`config.mk`:
```
export PLATFORM = ihp-sg13g2
export DESIGN_NAME = sad_buf_fill_sched
export DESIGN_NICKNAME = d
export VERILOG_FILES = /design/src/rtl/sad_buf_fill_sched.sv
export SDC_FILE = /design/constraint.sdc
export NUM_CORES = 1
export LEC_CHECK = 0
export BUFFER_PORTS_ARGS = -buffer_cell sg13g2_buf_2
export CORE_UTILIZATION = 54
export DETAILED_ROUTE_END_ITERATION = 8
export GPL_ROUTABILITY_DRIVEN = 1
export PLACE_DENSITY_LB_ADDON = 0.15
export RECOVER_POWER = 25
export SYNTH_ARGS = -nofsm -noshare
export SYNTH_HDL_FRONTEND = slang
export SYNTH_SLANG_ARGS = --single-unit
```
`constraint.sdc`:
```
create_clock -name Clk -period 2 [get_ports Clk]
set_input_delay 0 -clock Clk [delete_from_list [all_inputs] [get_ports Clk]]
set_output_delay 0 -clock Clk [all_outputs]
set_load 0.01 [all_outputs]
```
`src/rtl/sad_buf_fill_sched.sv`:
```
// Shared fill scheduler: round-robin grants the single data-memory read port to
// one core at a time and streams a full row into that core's SAD line buffer.
module sad_buf_fill_sched #(
  parameter int NCORES    = 4,
  parameter int ROW_WORDS = 16,
  parameter int IDX_W     = 4,
  parameter int CORE_W    = 2
) (
  input  logic                   Clk,
  input  logic                   Rst_n,
  input  logic [NCORES-1:0]      req,
  input  logic [32*NCORES-1:0]   req_addr,
  input  logic [NCORES-1:0]      flush,
  output logic                   mem_rd_en,
  output logic [31:0]            mem_addr,
  input  logic [31:0]            mem_rd_data,
  input  logic                   mem_rd_valid,
  output logic [NCORES-1:0]      buf_wr_en,
  output logic [IDX_W-1:0]       buf_wr_idx,
  output logic [31:0]            buf_wr_data,
  output logic [NCORES-1:0]      buf_full,
  output logic [CORE_W-1:0]      owner,
  output logic                   busy
);

  localparam logic [1:0] S_IDLE  = 2'd0;
  localparam logic [1:0] S_ARB   = 2'd1;
  localparam logic [1:0] S_ISSUE = 2'd2;
  localparam logic [1:0] S_DRAIN = 2'd3;

  localparam logic [IDX_W:0]   ROW_CNT  = (IDX_W+1)'(ROW_WORDS);
  localparam logic [IDX_W-1:0] LAST_IDX = IDX_W'(ROW_WORDS - 1);

  logic [1:0]        r_state;
  logic [CORE_W-1:0] r_owner;
  logic [CORE_W-1:0] r_rr_ptr;
  logic [31:0]       r_base;
  logic [IDX_W-1:0]  r_issue_cnt;
  logic [IDX_W:0]    r_acc_cnt;
  logic [IDX_W-1:0]  r_ret_cnt;
  logic              r_pend;
  logic [31:0]       r_data;
  logic [NCORES-1:0] r_buf_full;

  logic [NCORES-1:0] w_elig;
  logic              w_found;
  logic [CORE_W-1:0] w_pick;
  logic [CORE_W-1:0] w_idx;
  logic              w_active;
  logic              w_accept;
  logic              w_done;

  // First eligible core at or after the round-robin pointer, wrapping.
  always_comb begin
    w_elig  = req & ~r_buf_full;
    w_found = 1'b0;
    w_pick  = '0;
    w_idx   = '0;
    for (int unsigned k = 0; k < NCORES; k++) begin
      w_idx = r_rr_ptr + CORE_W'(k);
      if (!w_found && w_elig[w_idx]) begin
        w_found = 1'b1;
        w_pick  = w_idx;
      end
    end
  end

  assign w_active = (r_state == S_ISSUE) || (r_state == S_DRAIN);
  assign w_accept = w_active && mem_rd_valid && (r_acc_cnt < ROW_CNT);
  assign w_done   = (r_state == S_DRAIN) && r_pend && (r_ret_cnt == LAST_IDX);

  always_ff @(posedge Clk or negedge Rst_n) begin
    if (!Rst_n) begin
      r_state     <= S_IDLE;
      r_owner     <= '0;
      r_rr_ptr    <= '0;
      r_base      <= '0;
      r_issue_cnt <= '0;
      r_acc_cnt   <= '0;
      r_ret_cnt   <= '0;
      r_pend      <= 1'b0;
      r_data      <= '0;
      r_buf_full  <= '0;
    end else begin
      r_pend <= w_accept;
      if (w_accept) begin
        r_data    <= mem_rd_data;
        r_acc_cnt <= r_acc_cnt + 1'b1;
      end
      if (r_pend) r_ret_cnt <= r_ret_cnt + 1'b1;

      case (r_state)
        S_IDLE: if (|w_elig) r_state <= S_ARB;
        S_ARB: begin
          if (w_found) begin
            r_owner     <= w_pick;
            r_base      <= req_addr[32*w_pick +: 32];
            r_issue_cnt <= '0;
            r_acc_cnt   <= '0;
            r_ret_cnt   <= '0;
            r_state     <= S_ISSUE;
          end else begin
            r_state <= S_IDLE;
          end
        end
        S_ISSUE: begin
          r_issue_cnt <= r_issue_cnt + 1'b1;
          if (r_issue_cnt == LAST_IDX) r_state <= S_DRAIN;
        end
        S_DRAIN: begin
          if (w_done) begin
            r_state  <= S_IDLE;
            r_rr_ptr <= r_owner + 1'b1;
          end
        end
        default: r_state <= S_IDLE;
      endcase

      // Completion set takes priority; the owner's flag is protected for the whole fill.
      for (int unsigned i = 0; i < NCORES; i++) begin
        if (w_done && (r_owner == CORE_W'(i)))
          r_buf_full[i] <= 1'b1;
        else if (flush[i] && !(w_active && (r_owner == CORE_W'(i))))
          r_buf_full[i] <= 1'b0;
      end
    end
  end

  assign mem_rd_en   = (r_state == S_ISSUE);
  assign mem_addr    = (r_state == S_ISSUE) ?
                       r_base + {{(30-IDX_W){1'b0}}, r_issue_cnt, 2'b00} : '0;
  assign buf_wr_en   = r_pend ? (NCORES'(1) << r_owner) : '0;
  assign buf_wr_idx  = r_ret_cnt;
  assign buf_wr_data = r_data;
  assign buf_full    = r_buf_full;
  assign owner       = r_owner;
  assign busy        = w_active;

endmodule

```
* After elaboration in Yosys (flattened, before gate mapping) *
Cells that the tools add are included.

operators by class
  add/subtract/negate cells = 8
  $mul = 0
  divide/modulo/power cells = 0
  magnitude comparators = 5
  equal/unequal tests = 12
  shift operators = 2
  mux-type cells = 39
  bitwise gates (word level) = 2
  reductions and logical operators = 39

operator list
  cell                 number
  $shiftx 128x8->32    1
  $add 32x6->32        1
  $mux 32              1
  $mux 4               5
  $logic_and 1x1->1    19
  $mux 1               16
  $mux 2               8
  $mux 5               3
  $lt 2x3->1 const B   4
  $reduce_bool 2->1    5
  $add 4x1->4 const B  2
  $bmux 1 s2           4
  $eq 2x2->1 const B   4
  $eq 4x4->1 const B   2
  $pmux 2 s4           1
  $pmux 4 s2           1
  $logic_not 1->1      7
  $ne 2x2->1 const B   3
  $reduce_and 2->1     3
  $add 5x1->5 const B  1
  $lt 5x5->1 const B   1
  $add 2x1->2 const B  2
  $add 2x2->2 const B  2
  $and 4x4->4          1
  8 further kinds      10

storage, ports and cells
  flip-flop bits (word level) = 88
  latch bits = 0
  memory bits (writable) = 0
  ROM bits = 0
  bits of input ports = 171
  logic and storage cells = 120
  memories = 0

* Depth between registers and ports, before layout *
Gate-level depths: netlist of run 1.

  depth in word-level cells = 16
  depth in mapped cells = 9
  gate-level depth less buffers = 6

* Worst setup path before layout of run 1 *
OpenSTA, ideal clock, no wires.

  path kind = register to register
  from = register r_buf_full[1] (netlist: buf_full[1])
  to = register r_base[10]
  arrival = 1205 ps
  path slack = 668 ps
  cell stages (with the launch flop) = 9
  clock period less this slack = 1332 ps
  path through = dfrbpq_1 -> nor2b_1 -> a21o_1 -> and3_1 -> buf_2 -> buf_1 -> mux2_1 -> a22oi_1 -> o21ai_1

between the ends
  cells in the longest elaborated chain, start to end = 15

RTL lines
  item                                                          line  source
  from (decl)                                                   43    logic [NCORES-1:0] r_buf_full;
  from (signal assigned)                                        83    r_buf_full <= '0;
  from (signal, indexed assignment)                             122   r_buf_full[i] <= 1'b1;
  from (signal, indexed assignment)                             124   r_buf_full[i] <= 1'b0;
  $not 4->4 *                                                   55    w_elig = req & ~r_buf_full;
  $and 4x4->4 *                                                 55
  $bmux 1 s2                                                    61    if (!w_found && w_elig[w_idx]) begin
  $mux 1 (implied by the code)                                  61
  $mux 1                                                        61
  $logic_not 1->1                                               61
  $logic_and 1x1->1                                             61
  $mux 1                                                        61
  $logic_not 1->1                                               61
  $logic_and 1x1->1                                             61
  $mux 1                                                        61
  $logic_not 1->1                                               61
  $logic_and 1x1->1                                             61
  $mux 2 / $mux 1 (equally long branches)                       61
  $shiftx 128x8->32 / $reduce_and 2->1 (equally long branches)  --
  to (signal assigned)                                          97    r_base <= req_addr[32*w_pick +: 32];
  to (decl)                                                     37    logic [31:0] r_base;

Every way passes the cells marked *; elsewhere a longest branch is shown, timed or not. The select of a mux whose other input is x is not followed.
A chain may end at the register's enable or synchronous reset.

* Final worst setup path of run 1 *
  from = register r_buf_full[2] (netlist: buf_full[2])
  to = register r_base[13]

Same word-level chain as after synthesis.

==> impl_metrics.env, run 1 <==
export IMPL_slew_viol_final=0
export IMPL_status="complete, but fails checks"
export IMPL_start_util=0.5596
export IMPL_placementRows=34
export IMPL_regArea_sq_um=4311
export IMPL_grt_use_total=0.1592
export IMPL_core_sq_um=17030
export IMPL_drt_initial_drc_count=784
export IMPL_min_period_ps=2000
export IMPL_via_count=6936
export IMPL_syn_to_final_growth_pct=57.97
export IMPL_syn_cell_area_sq_um=9527
export IMPL_syn_avg_cell_area_sq_um=16.37
export IMPL_overflow=0
export IMPL_worstPathRequired_ps=2180
export IMPL_setup_viol=1
export IMPL_pre_cts_ws_ps=368.7
export IMPL_routed_wl_um=36440
export IMPL_crit_path_max_incr_delay_ps=410
export IMPL_synth_top_area_share=0.4525
export IMPL_leakage_nw=293.0
export IMPL_power_density_nw_per_um2=632.7
export IMPL_critPathKind="register to register"
export IMPL_cts_sinks=88
export IMPL_fillers=494
export IMPL_multi_input_area_sq_um=4746
export IMPL_setup_slack_ps=-0.08393
export IMPL_seq_area_frac_synth=0.4525
export IMPL_synth_most_common_cell="dfrbpq_1"
export IMPL_cts_buffer_depth=2
export IMPL_gp_congestion=0.5763
export IMPL_antenna_found_initial=0
export IMPL_drv_cap=0
export IMPL_synth_nets=753
export IMPL_placed_cell_area_sq_um=11910
export IMPL_tightest_slew_ps=340.4
export IMPL_cts_buffers=17
export IMPL_die_width_um=167.8
export IMPL_die_h_um=167.8
export IMPL_root_buffer="buf_4"
export IMPL_drive_gt1_frac=0.2397
export IMPL_antenna_diode_count=0
export IMPL_drt_pass1_iterations=4
export IMPL_htreeDepth=4
export IMPL_syn_inst=582
export IMPL_grt_max_degree=17
export IMPL_dp_hpwl_um=19930
export IMPL_drv_fanout=1
export IMPL_drc=0
export IMPL_violations="max-fanout violations, negative setup slack"
export IMPL_critPathArrivalTime_ps=2180
export IMPL_period_share=1.000
export IMPL_rsz0062_at_grt="true"
export IMPL_slew_headroom=0.8642
export IMPL_crit_top_cell="buf_1"
export IMPL_final_antenna_net_count=0
export IMPL_yosys_area_top_type="dfrbpq_1"
export IMPL_final_area_sq_um=15050
export IMPL_crit_fanout=7
export IMPL_hold_path_class="input port to register"
export IMPL_ys_ff_latch=88
export IMPL_pin_count=251
export IMPL_end_kind="register"
export IMPL_path_cells="nor2b_1 > a22oi_1 > and3_2 > buf_1 > buf_1 > and2_1 > a21oi_1 > dlygate4sd3_1 > o21ai_1"
export IMPL_fmax_mhz=500.0
export IMPL_tap_cell_count=0
export IMPL_slowest_stage="dlygate4sd3_1"
export IMPL_numPortBuffers=250
export IMPL_cts_tree="done"
export IMPL_wl_per_cell_um=34.80
export IMPL_ys_flop_type="dfrbpq_1"
export IMPL_grt_pass1_wl_um=50290
export IMPL_critPathLaunchType="register"
export IMPL_first_global_vias=6552
export IMPL_report_final_hold_viol_count=0
export IMPL_cp_num_buf_inv=3
export IMPL_crit_family="buffers and inverters"
export IMPL_clk_latency_ps=330
export IMPL_yosysUniqueCellTypes=29
export IMPL_path_clk_slew_ps=40
export IMPL_yosysWarnings=1
export IMPL_via_per_inst=6.625
export IMPL_nets=1212
export IMPL_yosys_top_cells_area="dfrbpq_1 (45%), mux2_1 (13%), xnor2_1 (5.3%)"
export IMPL_fp_dieArea_sq_um=28170
export IMPL_vdd_ir_drop_max_uv=7548
export IMPL_yosys_top_cells_count="dfrbpq_1 (88), mux2_1 (66), nor2_1 (60)"
export IMPL_skew_ps=4.345
sequential cells by signal (all words and copies together), names as in the netlist:
name / count
buf_full: 4
r_base: 32
r_acc_cnt: 5
owner: 2
r_pend: 1
r_rr_ptr: 2
buf_wr_data: 32
r_issue_cnt: 4
buf_wr_idx: 4
r_state: 2
through the flow:
step	TNS [ps]	util	cells	total power, mW	hold slack [ps]
6_report	-0.08393	0.8840	1047	9.523	20.60
3_5_place_dp	0	0.6993	847	7.370	136.2
3_3_place_gp	0	0.6993	847	7.259	137.2
4_1_cts	0	0.8793	1033	9.064	9.095
2_1_floorplan	0	-	582	6.047	73.82
5_1_grt	-1025	0.8840	1047	9.937	-3.341
worst min-delay path, cell delays in order:
cell and delay [ps]:
buf_2 60, mux2_1 110, a22oi_1 70, o21ai_1 40
worst paths after layout:
check | from | endpoint | slack (ps) | cells after the start
worst max-delay path | buf_full[2] | r_base[13] | -0.08 | 9
worst min-delay path | req_addr[68] | r_base[4] | 20 | 4
worst max register to register | buf_full[2] | r_base[13] | -0.08 | 9
worst min register to register | r_acc_cnt[4] | r_acc_cnt[4] | 300 | 2
max in group asynchronous | Rst_n | r_acc_cnt[3] | 1120 | 5
min in group asynchronous | Rst_n | r_state[1] | 270 | 2
power breakdown:
| group | internal (mW) | total [mW] | switching, mW |
|---|---|---|---|
| logic | 2.17 | 4.38 | 2.21 |
| clock network | 0.615 | 1.11 | 0.492 |
| registers | 3.52 | 4.04 | 0.519 |
kinds of logic after synthesis:
kind of cell | after synthesis | share of synthesized area
compound gates | 128 | 0.1315
flops | 88 | 0.4525
xor+xnor | 40 | 0.06095
buf+inv | 67 | 0.05085
simple gates | 193 | 0.1785
mux | 66 | 0.1257
cell type report:
type / count / share of cell area
timing repair buffer: 491 / 0.3635
multi-input combinational: 427 / 0.3154
sequential: 88 / 0.2864
clock buffer: 17 / 0.02604
inverter: 16 / 0.005787
clock inverter: 8 / 0.002893
cells in the final DEF, fill, tap and decap left out, types with 7 or more instances in the layout:
| cell | n |
|---|---|
| dfrbpq_1 | 88 |
| a22oi_1 | 34 |
| xnor2_1 | 35 |
| a21o_1 | 7 |
| nor3_1 | 13 |
| and2_1 | 39 |
| mux2_1 | 66 |
| nand3_1 | 17 |
| buf_1 | 102 |
| o21ai_1 | 47 |
| nor2_1 | 60 |
| nand4_1 | 9 |
| buf_8 | 17 |
| nor4_1 | 13 |
| inv_1 | 24 |
| buf_2 | 224 |
| nand2_1 | 17 |
| dlygate4sd3_1 | 162 |
| a21oi_1 | 39 |
metal layers:
metal   up-vias  global-route usage  routed length (um)
Metal5        -           0.0008787                  99
Metal1     3029                   -                   -
Metal4       11             0.01922                4235
Metal3      581              0.2169               14150
Metal2     3315              0.4269               17950
what timing repair did:
item,in CTS,in global routing
endpoints found under the setup margin,0,47
hold endpoints to repair,70,1
hold buffers,161,1
setup buffers,0,13
gates resized for setup,0,10
Note: power is estimated with default switching activity, not from simulation.
==> inputs of run 2 (changes only) <==
- CORE_UTILIZATION: 54 -> 50
- SETUP_SLACK_MARGIN: not set -> 0.02
- clock period: 2 -> 2.3 ns (I/O delays scaled with it)
==> impl_metrics.env, run 2 (same netlist as run 1, synthesis figures left out) <==
export IMPL_fin_cells=1030
export IMPL_nets=1195
export IMPL_antenna_found_initial=0
export IMPL_crit_fanout=8
export IMPL_path_cells="nor2b_1 > a22oi_1 > and3_2 > buf_1 > and2_1 > a21oi_1 > dlygate4sd3_1 > o21ai_1 > dlygate4sd3_1"
export IMPL_leakage_nw=389.5
export IMPL_drt_pass1_iterations=5
export IMPL_first_global_vias=6325
export IMPL_via_per_inst=6.023
export IMPL_drt_initial_drc_count=538
export IMPL_via_count=6204
export IMPL_slew_viol_final=0
export IMPL_routed_wl_um=31140
export IMPL_dp_hpwl_um=20640
export IMPL_crit_start="buf_full[0]"
export IMPL_setup_tns_ps=0
export IMPL_cts_tree="done"
export IMPL_holdWs_ps=11.11
export IMPL_period_share=0.9388
export IMPL_pin_count=251
export IMPL_cts_buffer_depth=2
export IMPL_layout_commonest_cell="buf_2"
export IMPL_htreeDepth=4
export IMPL_numPortBuffers=250
export IMPL_pre_cts_ws_ps=594.9
export IMPL_grt_pass1_wl_um=47000
export IMPL_vdd_ir_drop_max_uv=5661
export IMPL_cts_buffers=17
export IMPL_drive_gt1_frac=0.2320
export IMPL_core_sq_um=18750
export IMPL_wl_metal3_um=12520
export IMPL_cts_sinks=88
export IMPL_fmax_mhz=463.1
export IMPL_gp_congestion=0.6087
export IMPL_critPathKind="register to register"
export IMPL_start_util=0.5082
export IMPL_status="complete, but fails checks"
export IMPL_power_density_nw_per_um2=548.0
export IMPL_report_final_hold_viol_count=0
export IMPL_tap_cell_count=0
export IMPL_critPathLaunchType="register"
export IMPL_drv_fanout=1
export IMPL_antenna_diode_count=0
export IMPL_syn_to_final_growth_pct=55.11
export IMPL_rsz0062_at_grt="false"
export IMPL_die_h_um=173.0
export IMPL_hold_path_class="input port to register"
export IMPL_power_total_mw=8.098
export IMPL_die_width_um=173.0
export IMPL_drc=0
export IMPL_overflow=0
export IMPL_setup_slack_ps=140.9
export IMPL_hp_start="mem_rd_valid"
export IMPL_critPathArrivalTime_ps=2370
export IMPL_fp_dieArea_sq_um=29940
export IMPL_grt_use_total=0.1372
export IMPL_final_antenna_net_count=0
export IMPL_crit_path_max_incr_delay_ps=430
export IMPL_placed_cells=851
export IMPL_dr_wl_metal4_um=2132
export IMPL_wl_metal2_um=16480
export IMPL_worstPathRequired_ps=2520
export IMPL_slowest_stage="dlygate4sd3_1"
export IMPL_skew_ps=5.837
export IMPL_drv_cap=0
export IMPL_root_buffer="buf_4"
export IMPL_mostFrequentLayoutCells="buf_2 (215), dlygate4sd3_1 (150), buf_1 (107), dfrbpq_1 (88), mux2_1 (66)"
export IMPL_end_kind="register"
export IMPL_wl_per_cell_um=30.23
export IMPL_grt_max_degree=17
export IMPL_clk_latency_ps=340
export IMPL_path_clk_slew_ps=30
export IMPL_slew_headroom=0.8315
export IMPL_min_period_ps=2159
export IMPL_placementRows=36
export IMPL_r2r_start="buf_full[0]"
export IMPL_violations="max-fanout violations"
export IMPL_crit_top_cell="dlygate4sd3_1"
export IMPL_setup_viol=0
export IMPL_tightest_slew_ps=422.6
## run 2: cell count changes in the layout (fill, tap and decap cells not counted), sizes merged
| cell | delta |
|---|---|
| buf | -5 |
| dlygate4sd3 | -12 |
## run 2: timing repair
action / in CTS / in global routing
hold buffers: 150 / 0
hold endpoints to repair: 72 / 0
gates resized for setup: 0 / 4
endpoints found under the setup margin: 0 / 14
setup buffers: 0 / 4
## run 2: final timing paths
check,to,slack (ps),cells after the start
max,r_base[9],140,9
min,r_pend,10,3
max in group asynchronous,r_base[11],1170,5
min in group asynchronous,r_acc_cnt[2],360,2
min reg2reg,r_acc_cnt[4],290,2
max reg2reg,r_base[9],140,9
## run 2: area by class of cell
cell class	count	area, sq um
fill	746	3968
multi-input combinational	427	4739
inverter	16	87.09
timing repair buffer	474	5206
clock buffer	17	391.9
sequential	88	4311
clock inverter	8	43.55
## run 2: per-layer routing
layer	track usage	share of wire
Metal2	0.3613	0.53
Metal3	0.1935	0.40
Metal4	0.01573	0.068
Metal5	0	0.000096
## run 2: metrics by stage
stage	util	instance area (sq um)
after detailed placement	0.6359	11920
after CTS	0.7898	14810
after global placement	0.6359	11920
after global routing	0.7883	14780
after floorplan	-	9527
final	0.7883	14780
## run 2: worst max-delay path: cells and delay by family (launching register included)
family,cells,cell delay [ps]
and+or+nand+nor,3,490
AOI/OAI and AO/OA,3,270
buffers and inverters,3,1030
DFF,1,230
## run 2: power breakdown
group | total, mW | switching, mW | internal [mW]
Sequential | 3.47 | 0.414 | 3.06
Combinational | 3.67 | 1.73 | 1.94
Clock | 0.952 | 0.417 | 0.535
==> inputs of run 3 (changes only) <==
- CORE_UTILIZATION: 50 -> 45
- RECOVER_POWER: 25 -> 100
- clock period: 2.3 -> 1.75 ns (I/O delays scaled with it)
==> impl_metrics.env, run 3 (same netlist as run 1, synthesis figures left out) <==
export IMPL_setup_viol=0
export IMPL_drv_cap=0
export IMPL_critPathArrivalTime_ps=1650
export IMPL_slew_viol_final=0
export IMPL_period_share=0.9411
export IMPL_wl_metal3_um=12650
export IMPL_multi_input_area_sq_um=4779
export IMPL_mostFrequentLayoutCells="buf_2 (213), dlygate4sd3_1 (127), buf_1 (119), dfrbpq_1 (79), mux2_1 (66)"
export IMPL_status="complete, but fails checks"
export IMPL_fmax_mhz=607.2
export IMPL_antenna_found_initial=0
export IMPL_rsz0062_at_grt="true"
export IMPL_htreeDepth=4
export IMPL_drv_fanout=1
export IMPL_dr_wl_metal4_um=945
export IMPL_crit_fanout=6
export IMPL_drt_initial_drc_count=348
export IMPL_antenna_diode_count=0
export IMPL_r2r_start="buf_full[1]"
export IMPL_placed_cells=854
export IMPL_violations="max-fanout violations"
export IMPL_drc=0
export IMPL_drive_gt1_frac=0.2466
export IMPL_hp_start="req_addr[81]"
export IMPL_report_final_hold_viol_count=0
export IMPL_fillers=972
export IMPL_vdd_ir_drop_max_uv=8378
export IMPL_crit_start="r_base[7]"
export IMPL_nets=1183
export IMPL_gp_congestion=0.6031
export IMPL_tightest_slew_ps=295.5
export IMPL_pin_count=251
export IMPL_end_kind="output port"
export IMPL_die_width_um=180.5
export IMPL_path_clk_slew_ps=30
export IMPL_clk_latency_ps=290
export IMPL_worstRegToRegCells=9
export IMPL_critPathKind="register to output port"
export IMPL_hold_path_class="input port to register"
export IMPL_r2r_end="r_base[0]"
export IMPL_hold_path_cell_count=4
export IMPL_overflow=0
export IMPL_grt_use_total=0.1175
export IMPL_grt_pass1_wl_um=43900
export IMPL_numPortBuffers=250
export IMPL_final_core_util=0.7165
export IMPL_power_density_nw_per_um2=732.0
export IMPL_wl_per_cell_um=29.02
export IMPL_die_h_um=180.5
export IMPL_fin_cells=1018
export IMPL_worstPathRequired_ps=1750
export IMPL_cts_buffer_depth=2
export IMPL_syn_to_final_growth_pct=56.58
export IMPL_placementRows=38
export IMPL_layout_commonest_cell="buf_2"
export IMPL_fp_dieArea_sq_um=32580
export IMPL_cts_sinks=88
export IMPL_wl_metal2_um=15960
export IMPL_skew_ps=9.065
export IMPL_final_antenna_net_count=0
export IMPL_cts_buffers=17
export IMPL_grt_max_degree=17
export IMPL_regArea_sq_um=4327
export IMPL_slew_headroom=0.8821
export IMPL_routed_wl_um=29550
export IMPL_min_to="r_base[17]"
export IMPL_min_period_ps=1647
export IMPL_dp_hpwl_um=21370
export IMPL_tap_cell_count=0
export IMPL_drt_pass1_iterations=4
export IMPL_via_per_inst=5.837
export IMPL_critPathLaunchType="register"
export IMPL_start_util=0.4576
export IMPL_core_sq_um=20820
export IMPL_root_buffer="buf_8"
export IMPL_leakage_nw=503.4
export IMPL_cts_tree="done"
export IMPL_via_count=5942
export IMPL_first_global_vias=5943
export IMPL_r2r_setup_slack_ps=130
[run 3: changes by cell type in the layout (fill, tap and decap cells not counted), moves of 3 or more]
cell | previous run | this run
dfrbpq_2 | 0 | 9
buf_1 | 107 | 119
nor4_2 | 1 | 4
buf_16 | 0 | 16
nor4_1 | 13 | 10
buf_8 | 16 | 3
dlygate4sd3_1 | 150 | 127
dfrbpq_1 | 88 | 79
[run 3: cell type report]
class,instances,area share
repair buffers,462,0.3306
multi-input cells,427,0.3204
flip-flops and latches,88,0.2901
clock buffers,17,0.05023
inverters,16,0.005838
clock inverters,8,0.002919
[run 3: what timing repair did]
item	in CTS	in global routing
hold buffers	127	0
hold endpoints to repair	73	0
setup buffers	2	10
resized for setup	0	24
pin swaps	2	12
setup endpoints to repair	16	29
[run 3: through the flow]
stage               hold slack, ps  total power, mW  setup TNS (ps)  cell area [sq um]  setup WS (ps)
floorplan                    73.82            6.911               0               9527          418.2
global placement             135.1            8.429               0              11970          294.2
detailed placement           135.1            8.528               0              11970          264.9
CTS                         0.5468            10.94          -3.827              14870         -3.827
global route                 6.754            11.50          -25.71              14920         -21.47
finish                       13.70            10.92               0              14920          103.0
[run 3: where the power goes]
group	switching (mW)	internal, mW	total [mW]
Combinational	2.19	2.14	4.33
Sequential	0.522	4.04	4.57
Clock	0.646	1.38	2.03
Total	3.36	7.56	10.9
[run 3: how the worst max path moves through the flow]
stage                   end  cells past startpoint
2_1_floorplan    r_base[10]                      8
4_1_cts        mem_addr[23]                      7
5_1_grt        mem_addr[30]                      7
3_3_place_gp      r_base[6]                      8
6_report       mem_addr[29]                      8
3_5_place_dp     r_base[18]                      8
[run 3: critical path, stage by stage, from the launching register on]
cell	delay, ps
dfrbpq_2	220
nand4_1	180
nor3_2	150
nand4_1	280
buf_1	140
nor4_2	130
xnor2_1	110
nor2_1	50
buf_2	90
[run 3: layer usage]
metal   global-route usage  share of wire
Metal2              0.3062           0.54
Metal4           0.0005488          0.032
Metal3              0.1781           0.43
Metal5                   0              0
